## config.mk

```make
export PLATFORM = asap7
export DESIGN_NAME = arb_grant_data_mux
export DESIGN_NICKNAME = d
export VERILOG_FILES = /design/src/rtl/arb_grant_data_mux.sv
export SDC_FILE = /design/constraint.sdc
export NUM_CORES = 1
export LEC_CHECK = 0
export ABC_AREA = 1
export BUFFER_PORTS_ARGS = -buffer_cell BUFx2_ASAP7_75t_R
export CAP_MARGIN = 40
export CORE_UTILIZATION = 48
export CORNER = BC
export DETAILED_ROUTE_END_ITERATION = 10
export GPL_TIMING_DRIVEN = 0
export PLACE_DENSITY = 0.8
export SYNTH_ARGS = -nofsm -noshare
export SYNTH_HDL_FRONTEND = slang
export SYNTH_SLANG_ARGS = --single-unit
```

## constraint.sdc

```tcl
# times in ps, capacitances in fF
create_clock -name clk -period 200 [get_ports clk]
set_clock_uncertainty 20 [all_clocks]
set_input_delay 10 -clock clk [delete_from_list [all_inputs] [get_ports clk]]
set_output_delay 10 -clock clk [all_outputs]
set_load 5 [all_outputs]
```

## src/rtl/arb_grant_data_mux.sv

```systemverilog
// arb_grant_data_mux: captures one-hot arbiter grants with their payloads into a 2-entry FIFO
module arb_grant_data_mux #(
  parameter int N  = 4,
  parameter int DW = 32,
  parameter int SW = $clog2(N)
) (
  input  logic            clk,
  input  logic            rst,
  input  logic [N-1:0]    grant,
  input  logic [N*DW-1:0] req_data,
  output logic            out_valid,
  input  logic            out_ready,
  output logic [DW-1:0]   out_data,
  output logic [SW-1:0]   out_src,
  output logic [N-1:0]    ack,
  output logic [N-1:0]    nack,
  output logic            grant_err
);
  logic [1:0]    count_q, count_d;
  logic          wp_q, wp_d, rp_q, rp_d;
  logic [DW-1:0] data_q [2];
  logic [DW-1:0] data_d [2];
  logic [SW-1:0] src_q [2];
  logic [SW-1:0] src_d [2];
  logic [N-1:0]  ack_q, ack_d, nack_q, nack_d;
  logic          err_q, err_d;
  logic          onehot, multi, push, pop;
  logic [SW-1:0] idx;
  logic [DW-1:0] sel;
  assign out_valid = count_q != 2'd0;
  assign out_data  = data_q[rp_q];
  assign out_src   = src_q[rp_q];
  assign ack       = ack_q;
  assign nack      = nack_q;
  assign grant_err = err_q;
  // encode the granted client and pick its payload slice
  always_comb begin
    idx = '0;
    sel = '0;
    for (int i = 0; i < N; i++) begin
      if (grant[i]) begin
        idx = SW'(i);
        sel = req_data[i*DW +: DW];
      end
    end
  end
  // FIFO bookkeeping, handshake pulses and sticky multi-hot flag
  always_comb begin
    onehot  = grant != '0 && (grant & (grant - N'(1))) == '0;
    multi   = grant != '0 && !onehot;
    pop     = out_valid && out_ready;
    push    = onehot && (count_q != 2'd2 || pop);
    data_d  = data_q;
    src_d   = src_q;
    if (push) begin
      data_d[wp_q] = sel;
      src_d[wp_q]  = idx;
    end
    wp_d    = wp_q ^ push;
    rp_d    = rp_q ^ pop;
    count_d = count_q + 2'(push) - 2'(pop);
    ack_d   = push ? grant : '0;
    nack_d  = (onehot && !push) ? grant : '0;
    err_d   = err_q | multi;
  end
  // state registers; reset clears everything including the entry storage
  always_ff @(posedge clk) begin
    if (rst) begin
      count_q   <= '0;
      wp_q      <= 1'b0;
      rp_q      <= 1'b0;
      data_q[0] <= '0;
      data_q[1] <= '0;
      src_q[0]  <= '0;
      src_q[1]  <= '0;
      ack_q     <= '0;
      nack_q    <= '0;
      err_q     <= 1'b0;
    end else begin
      count_q   <= count_d;
      wp_q      <= wp_d;
      rp_q      <= rp_d;
      data_q[0] <= data_d[0];
      data_q[1] <= data_d[1];
      src_q[0]  <= src_d[0];
      src_q[1]  <= src_d[1];
      ack_q     <= ack_d;
      nack_q    <= nack_d;
      err_q     <= err_d;
    end
  end
endmodule

```

==> results by group, run 1 <==
Power and ir drop
  – Net Sw Power: 660 µW
  – Leak: 0.0675 µW
  – Switching share of power: 32.3%
  – PD cells: 18,400 nW/µm²
  – P_int: 1380 µW
  – Flop pwr share: 34.6%
  – Clock Power Share: 27.0%
  – VDD IR-drop max: 6.82 mV
  – Combinational power share: 38.4%

Logic synthesis
  – Synth Register Bits: 81
  – Yosys top cell by area: DFFHQNx1
  – Syn_nets: 725
  – Post-synth cell types: 23
  – Area contributors post-synth: DFFHQNx1 (33%), OAI21x1 (16%), AOI21x1 (11%), AOI22x1 (6.6%), NOR2x1 (5.2%)
  – Mapped Area: 72.4 µm²
  – Post-synth top area share: 32.6%
  – Cells after Synth: 590
  – Yosys warning count: 1
  – Seq/Total Area, Yosys: 32.6%
  – Syn_area_per_cell: 0.123 µm²

Critical path
  – WS Path Type: reg -> out
  – Crit. End Element: output pin
  – Max Fanout on Critical Path: 8
  – Critical path launch point type: flop
  – CP required: 170 ps
  – WP data arrival: 175 ps

Routing
  – DR iter-0 viols: 77
  – Post-route ant nets: 0
  – Remaining routing DRC violations: 0
  – WL per Instance: 1.95 µm
  – DRT Pass-1 Iters: 4
  – DR vias/cell: 6.48
  – Routed WL: 2210 µm
  – Routed vias: 7,355

STA
  – RSZ-0062 raised after global routing: true
  – Hold Fails Final Rpt: 0
  – Endpoints failing setup: 33
  – Tmin final: 205 ps
  – Worst Max-Slew Pin Slew: 57.5 ps
  – Slack of the critical path: -5.28 ps
  – Share of the clock period used by the worst path: 103%
  – Max Slew Vio Count: 0
  – FMAX: 4870 MHz
  – Slew headroom: 82.0%
  – Setup TNS: -105 ps

Layout
  – Fin nets: 1,175
  – Most common cell after layout, fill and taps aside: BUFx2
  – Final core utilization: 74.7%
  – Fin area: 111 µm²
  – Synthesis-to-finish area growth: 53.6%
  – Share of layout cells above drive strength 1: 52.7%
  – Ant. Diodes: 0
  – Most frequent cells in the layout: BUFx2 (416), OAI21x1 (98), INVx1 (82)

Die
  – Die Area: 204 µm²
  – Die span in x: 14.3 µm
  – DIE HEIGHT: 14.3 µm
  – Site Rows: 45
  – Placeable Area: 149 µm²
  – Initial Util: 48.6%
  – I/O pins: 179

GRT
  – Largest net degree at the start of global routing: 14
  – Gr usage total: 12.4%
  – First-pass GRT wire length: 3300 µm
  – Vias in the first global route: 6,923
  – Gr ovfl total: 0

Clock tree
  – Clock latency on the worst-skew pair: 48 ps
  – Num CTS Buffers: 9
  – Root Driver: BUFx4
  – H-Tree Depth: 3
  – Clock Sinks: 81
  – Bufs on Longest Clock Path: 2
  – Clock slew at reported path FFs: 19 ps
  – CTS tree: done

Placed design
  – HPWL after DPL: 1390 µm
  – Setup WS pre-CTS: -21.7 ps
  – Placed cell areas: 87.8 µm²
  – GPL Wtd Cong: 0.558
  – Number of port buffers: 175

Flow run
  – Max-Cap Viols: 0

Run status
  – Failing checks: negative setup slack
  – Status: complete, but fails checks

Hold path
  – Hold/Removal Path Class: in -> reg
-- state kept, by name, indices dropped and copies added, names as in the netlist --
name and cells:
rp_q 1, src_q 4, wp_q 1, ack 4, nack 4, data_q 64, grant_err 1, count_q 2
-- worst max-delay path: stages, from the launching register on --
cell	delay (ps)
DFFHQNx1	41
BUFx6f	19
BUFx6f	17
NOR2x1	9
AO21x1	18
BUFx3	18
-- cell usage after synthesis --
master and number:
INVx1 82, OA21x2 34, DFFHQNx1 81, AND2x2 5, NAND2x2 3, BUFx2 34
OR3x1 1, BUFx12f 1, XNOR2x2 1, OAI21x1 98, AND3x1 11, NOR3x1 1
NAND3x1 2, NOR2x1 43, AO21x1 39, NOR2x2 1, BUFx4 2, AOI21x1 67
NAND2x1 38, BUFx3 6, AND2x4 1, BUFx6f 6, AOI22x1 33
-- routing by layer --
metal	wire length, µm	GRT usage, %	up-vias
M3	1120	26.1	537
M6	0	0	0
M4	234	3.59	154
M2	711	25.3	3803
M7	0	0	-
M5	140	5.34	0
M1	-	-	2861
-- timing repair --
item,4_1_cts,5_1_grt
cloned,1,1
endpoints found under the setup margin,97,85
setup buffers,5,5
resized for setup,57,7
hold buffers,177,75
endpoints found under the hold margin,79,33
pin swaps,0,1
-- cell families after synthesis --
group | share of synthesized area [%]
xor gates and xnor gates | 0.221
AOI/OAI and AO/OA | 42.7
buffers and inverters | 11.0
and+or+nand+nor | 13.5
DFF | 32.6
-- cell type report --
cell class              instances  area, µm²
clock inverters                 1     0.0729
inverters                      82       3.59
plain buffers                  49       5.21
clock buffers                  15       2.45
fillers                       620       37.7
flip-flops and latches         81       23.6
well taps                      90       2.62
repair buffers                439       32.7
multi-input cells             378       41.0
-- path summary, 6_finish.rpt --
kind	slack, ps	end	from	depth (start not counted)
worst max-delay path	-5	out_src[0]	rp_q	5
worst min-delay path	4	grant_err	grant[3]	6
worst max register to register	5	data_q[51]	count_q[0]	8
worst min register to register	16	data_q[47]	data_q[47]	1
-- power groups by stage --
stage                     Sequential, µW  Combinational (µW)  Clock, µW
after detailed placement             734                 573          0
after floorplan                      730                 424          0
after global routing                 710                 811        566
final                                708                 784        551
after global placement               732                 566          0
after CTS                            708                 726        549
-- stage by stage --
step	hold slack [ps]	total power [µW]	cells
floorplan	-9.99	1150	590
global placement	7.71	1300	855
detailed placement	8.20	1310	855
CTS	-27.8	1980	1054
global route	1.47	2090	1135
finish	3.59	2040	1135
Power figures use the tool's default switching activity.
==> run 2, diff against run 1 <==
ABC_AREA = 0   (was 1)
CORE_UTILIZATION = 47   (was 48)
==> run 2 against run 1 <==
  * The run still ends with negative setup slack unresolved
  * Sequential share of layout area grew 2.2 points
  * Critical path depth is the same
  * Synthesized cell count down 11%
  * Critical endpoint is now out_data[22]
==> results by group, run 2 <==
Routing
  – DR iter-0 viols: 147
  – Top sig layer: M5
  – WL per Instance: 2.11 µm
  – Remaining routing DRC violations: 0
  – DRT Pass-1 Iters: 4
  – DR vias/cell: 6.89
  – M4 routed WL: 269 µm
  – Routed WL: 2070 µm
  – Post-route ant nets: 0
  – Routed vias: 6,773
  – M2 WL: 668 µm
  – WL M3: 1010 µm

Power and ir drop
  – P_int: 1310 µW
  – Leak: 0.0653 µW
  – PD cells: 18,600 nW/µm²
  – Switching share of power: 30.1%
  – Flop pwr share: 38.1%
  – VDD IR-drop max: 8.97 mV
  – Clock Power Share: 24.2%
  – Combinational power share: 37.7%
  – Net Sw Power: 563 µW

STA
  – Slew headroom: 89.3%
  – FMAX: 4880 MHz
  – Worst Max-Slew Pin Slew: 34.3 ps
  – Share of the clock period used by the worst path: 102%
  – RSZ-0062 raised after global routing: true
  – Slack of the critical path: -4.99 ps
  – Max Slew Vio Count: 0
  – Hold Fails Final Rpt: 0
  – Endpoints failing setup: 34
  – Tmin final: 205 ps
  – Setup TNS: -110 ps

Run status
  – Failing checks: negative setup slack
  – Status: complete, but fails checks

Die
  – DIE HEIGHT: 13.9 µm
  – Site Rows: 43
  – Placeable Area: 138 µm²
  – Initial Util: 48.6%
  – Die Area: 194 µm²
  – I/O pins: 179
  – Die span in x: 13.9 µm

Logic synthesis
  – Syn_nets: 663
  – Post-synth cell types: 24
  – Synth Flop Type: DFFHQNx1
  – Async SR Flop Fraction: 0%
  – Most frequent cell after synthesis: NAND2x1
  – Seq/Total Area, Yosys: 35.2%
  – Yosys top cell by area: DFFHQNx1
  – Area contributors post-synth: DFFHQNx1 (35%), NAND2x1 (14%), AO22x1 (13%), OA211x2 (12%), OA21x2 (5.8%)
  – Yosys warning count: 1
  – Syn_area_per_cell: 0.127 µm²
  – Mapped Area: 67.1 µm²
  – Post-synth top area share: 35.2%
  – Cells after Synth: 528
  – Post-synth top cells: NAND2x1 (105), DFFHQNx1 (81), OA211x2 (69), AO22x1 (64), INVx1 (52)
  – Synth Register Bits: 81

Clock tree
  – Bufs on Longest Clock Path: 2
  – Root Driver: BUFx4
  – Clock latency on the worst-skew pair: 48 ps
  – H-Tree Depth: 3
  – Clock slew at reported path FFs: 20 ps
  – CTS tree: done
  – Clock Sinks: 81
  – Num CTS Buffers: 9

Placed design
  – Placed cell areas: 82.4 µm²
  – GPL Wtd Cong: 0.604
  – DP Cell Count: 790
  – HPWL after DPL: 1360 µm
  – Number of port buffers: 176

Layout
  – Synthesis-to-finish area growth: 50.4%
  – Max FFs per register: 64
  – Register with the most flip-flops: data_q
  – Most frequent cells in the layout: BUFx2 (344), NAND2x1 (95), DFFHQNx1 (81)
  – Share of layout cells above drive strength 1: 61.4%
  – Fin area: 101 µm²
  – Final Non-Filler Cells: 983
  – Fin nets: 1,027
  – Most common cell after layout, fill and taps aside: BUFx2
  – Ant. Diodes: 0

Flow run
  – Max-Cap Viols: 0

Critical path
  – Crit. End Element: output pin
  – WP data arrival: 175 ps
  – Critical path launch point type: flop
  – WS Path Type: reg -> out
  – Max Fanout on Critical Path: 5
  – CP required: 170 ps
  – R2r startpoint: count_q[1]
  – Crit path from: rp_q

GRT
  – First-pass GRT wire length: 3180 µm
  – Gr ovfl total: 0
  – Vias in the first global route: 6,618
  – Gr usage total: 12.8%
  – Largest net degree at the start of global routing: 14

Hold path
  – Origin of the worst min-delay path: req_data[85]
  – Hold/Removal Path Class: in -> reg
==> run 2: cell count changes after synthesis, moves of 42 or more <==
cell     before  now
AOI21x1      67    1
NOR2x1       43    1
AO22x1        0   64
NAND2x1      38  105
OA211x2       0   69
OAI21x1      98    0
==> run 2: logic make-up (layout without fill, tap and decap cells) <==
family                   after synthesis  after routing  share of synthesized area, %
AND/OR/NAND/NOR                      128            128                          16.9
buffers and inverters                104            473                          11.2
XOR/XNOR                               1              1                         0.239
flip-flops                            81             81                          35.2
AO/OA/AOI/OAI                        213            213                          36.2
adder cells (fa/ha/maj)                1              1                         0.196
==> run 2: final timing paths <==
check	end	slack, ps	cells after the start
worst min register to register	grant_err	28	2
worst max-delay path	out_data[22]	-5	5
worst max register to register	data_q[57]	3	8
worst min-delay path	data_q[53]	1	5
==> run 2: timing repair <==
action                     4_1_cts  5_1_grt
hold endpoints to repair        81       11
setup endpoints to repair       87       57
gates cloned                     3        0
resized for setup              117        9
hold buffers                   164        8
pin swaps                        0        6
setup buffers                    2        0
==> run 2: metal layers <==
| metal | track usage [%] | vias to the layer above |
|---|---|---|
| M7 | 0 | - |
| M1 | - | 2580 |
| M4 | 4.29 | 125 |
| M3 | 26.3 | 557 |
| M6 | 0 | 0 |
| M5 | 5.50 | 0 |
| M2 | 26.2 | 3511 |
==> run 2: critical path: stages (launching register included) <==
cell      delay (ps)
DFFHQNx1          44
BUFx6f            20
BUFx12f           16
NAND2x2           10
OA21x2            18
BUFx6f            14
==> run 2: area by class of cell <==
type,instances,area (µm²)
buffer,52,6.02
clock buffer,13,1.78
clock inverter,3,0.219
fill,602,37.1
inverter,52,2.29
multi-input combinational,343,36.5
sequential,81,23.6
tap,86,2.51
timing repair buffer,353,27.9
==> run 2: metrics by stage <==
step                      setup slack (ps)  util (%)  total power [µW]  hold WS, ps
after floorplan                      0.793         -              1130        -10.5
after global placement               -25.4      59.7              1270         3.94
after detailed placement             -27.1      59.7              1270         4.86
after CTS                            -4.23      72.4              1850        -10.7
after global routing                 -9.69      73.1              1910        0.307
final                                -4.99      73.1              1870        0.983
==> run 2: power groups by stage <==
stage / combinational [µW] / clock, µW / sequential [µW]
2_1_floorplan: 397 / 0 / 729
6_report: 707 / 453 / 713
3_3_place_gp: 535 / 0 / 731
4_1_cts: 691 / 451 / 711
3_5_place_dp: 541 / 0 / 732
5_1_grt: 729 / 470 / 715
==> run 3, diff against run 2 <==
CORE_UTILIZATION = 48   (was 47)
CTS_BUF_LIST = BUFx4_ASAP7_75t_R BUFx8_ASAP7_75t_R   (was unset)
PLACE_DENSITY = 0.81   (was 0.8)
==> run 3 against run 2 <==
  * The flow finishes with violations (negative hold slack, negative setup slack)
  * Critical path depth unchanged
  * Hold slack got worse by 1.0 ps
  * Power decreased by 5.6%
  * Critical path type unchanged
  * Clock-buffer cell count decreased by 3
==> results by group, run 3 (synthesis gave the netlist of run 2 again) <==
Run status
  – Status: complete, but fails checks
  – Failing checks: negative hold slack, negative setup slack

Power and ir drop
  – VDD IR-drop max: 7.76 mV
  – Leak: 0.0640 µW
  – Clock Power Share: 20.6%
  – Flop pwr share: 40.2%
  – PD cells: 17,700 nW/µm²
  – Net Sw Power: 558 µW
  – Switching share of power: 31.6%
  – P_int: 1210 µW
  – Combinational power share: 39.2%

Critical path
  – CP required: 170 ps
  – CP bufs+invs: 3
  – R2r startpoint: count_q[1]
  – R2R Setup Slk: 0.7 ps
  – WP data arrival: 175 ps
  – WS Path Type: reg -> out
  – Slowest cell on the critical path: DFFHQNx1
  – Crit. End Element: output pin
  – CP delay by family, top: buffers and inverters
  – Max Fanout on Critical Path: 5
  – Crit Reg-Reg Endpoint: data_q[56]
  – Crit path cell chain: BUFx3, BUFx12f, NAND2x1, OA21x2, BUFx6f
  – CP peak stage delay: 44 ps
  – Reg2reg path depth: 8
  – Critical path launch point type: flop

Clock tree
  – Root Driver: BUFx4
  – H-Tree Depth: 3
  – Clock Sinks: 81
  – Clock latency on the worst-skew pair: 48 ps
  – Clock slew at reported path FFs: 19 ps
  – CTS tree: done
  – Bufs on Longest Clock Path: 2
  – Num CTS Buffers: 9

Hold path
  – Origin of the worst min-delay path: req_data[16]
  – Hold Path Cell Cnt: 5
  – Hold Path End: data_q[48]
  – Hold/Removal Path Class: in -> reg

STA
  – Worst Max-Slew Pin Slew: 36.7 ps
  – Slack of the critical path: -4.60 ps
  – Hold Fails Final Rpt: 1
  – Tmin final: 205 ps
  – Endpoints failing setup: 33
  – Slew headroom: 88.5%
  – Share of the clock period used by the worst path: 102%
  – Setup TNS: -58.5 ps
  – Max Slew Vio Count: 0
  – RSZ-0062 raised after global routing: true
  – FMAX: 4890 MHz
  – Worst hold slack: -0.0459 ps

Placed design
  – Number of port buffers: 176
  – HPWL after DPL: 1340 µm
  – GPL Wtd Cong: 0.603

Layout
  – Synthesis-to-finish area growth: 48.5%
  – Number of fill cells: 628
  – Most frequent cells in the layout: BUFx2 (341), NAND2x1 (103), DFFHQNx1 (81)
  – Ant. Diodes: 0
  – Max FFs per register: 64
  – Area of the multi-input gates: 36.0 µm²
  – Most common cell after layout, fill and taps aside: BUFx2
  – Final core utilization: 72.9%
  – Register with the most flip-flops: data_q
  – Register area: 23.6 µm²
  – Share of layout cells above drive strength 1: 60.4%
  – Fin nets: 1,025

Die
  – Die span in x: 13.8 µm
  – Initial Util: 49.1%
  – I/O pins: 179
  – Placeable Area: 137 µm²
  – Site Rows: 43
  – Die Area: 191 µm²
  – DIE HEIGHT: 13.8 µm

GRT
  – Gr usage total: 13.0%
  – First-pass GRT wire length: 3190 µm
  – Vias in the first global route: 6,513
  – Gr ovfl total: 0
  – Largest net degree at the start of global routing: 14

Routing
  – M2 WL: 716 µm
  – DRT Pass-1 Iters: 4
  – M4 routed WL: 255 µm
  – WL per Instance: 2.14 µm
  – Routed WL: 2090 µm
  – WL M3: 994 µm
  – DR iter-0 viols: 127
  – DR vias/cell: 6.88
  – Post-route ant nets: 0
  – Routed vias: 6,745
  – Remaining routing DRC violations: 0

Flow run
  – Max-Cap Viols: 0
[run 3: changes by cell type in the layout (fill, tap and decap cells not counted), sizes merged]
cell,delta
INV,+2
BUF,-5
[run 3: worst max-delay path by stage]
stage | from | end | slack, ps | cells past startpoint
4_1_cts | rp_q | out_data[17] | -3 | 5
3_3_place_gp | grant[3] | data_q[42] | -29 | 8
5_1_grt | rp_q | out_data[14] | -8 | 5
2_1_floorplan | count_q[1] | data_q[54] | 0.8 | 8
3_5_place_dp | grant[3] | data_q[42] | -32 | 8
6_report | rp_q | out_data[14] | -5 | 5
[run 3: timing repair]
action,4_1_cts,5_1_grt
gates cloned,1,2
setup buffers,1,1
hold buffers,162,8
resized for setup,28,80
pin swaps,0,2
endpoints found under the hold margin,81,15
setup endpoints to repair,101,51
[run 3: stage by stage]
stage / instance area [µm²] / hold slack (ps) / power [µW] / cells / setup slack, ps
6_report: 99.6 / -0.0459 / 1770 / 980 / -4.60
3_5_place_dp: 82.4 / 4.19 / 1270 / 790 / -31.8
4_1_cts: 96.4 / -9.68 / 1700 / 969 / -3.14
2_1_floorplan: 67.1 / -10.5 / 1130 / 528 / 0.793
5_1_grt: 99.6 / 0.286 / 1800 / 980 / -8.20
3_3_place_gp: 82.4 / 4.20 / 1270 / 790 / -29.3
[run 3: worst min-delay path, stage by stage]
cell	delay [ps]
BUFx2	10
BUFx2	12
AO22x1	13
AO21x1	13
OA211x2	21
[run 3: layout make-up]
type / count / share of cell area (%)
plain buffers: 52 / 6.22
clock buffers: 10 / 1.10
clock inverters: 5 / 0.381
inverters: 52 / 2.30
multi-input cells: 343 / 36.2
flip-flops and latches: 81 / 23.7
well taps: 86 / 2.52
repair buffers: 351 / 27.6
[run 3: routing by layer]
metal	vias to the layer above	global-route usage (%)	share of wire, %
M6	0	0	0
M1	2575	-	-
M3	592	26.1	47
M5	0	5.29	6.1
M7	-	0	0
M2	3458	28.0	34
M4	120	3.90	12
[run 3: power groups by stage]
| stage | Clock [µW] | Combinational [µW] | Sequential (µW) |
|---|---|---|---|
| global placement | 0 | 535 | 731 |
| detailed placement | 0 | 540 | 732 |
| finish | 364 | 693 | 710 |
| floorplan | 0 | 397 | 729 |
| CTS | 359 | 627 | 710 |
| global route | 377 | 715 | 712 |
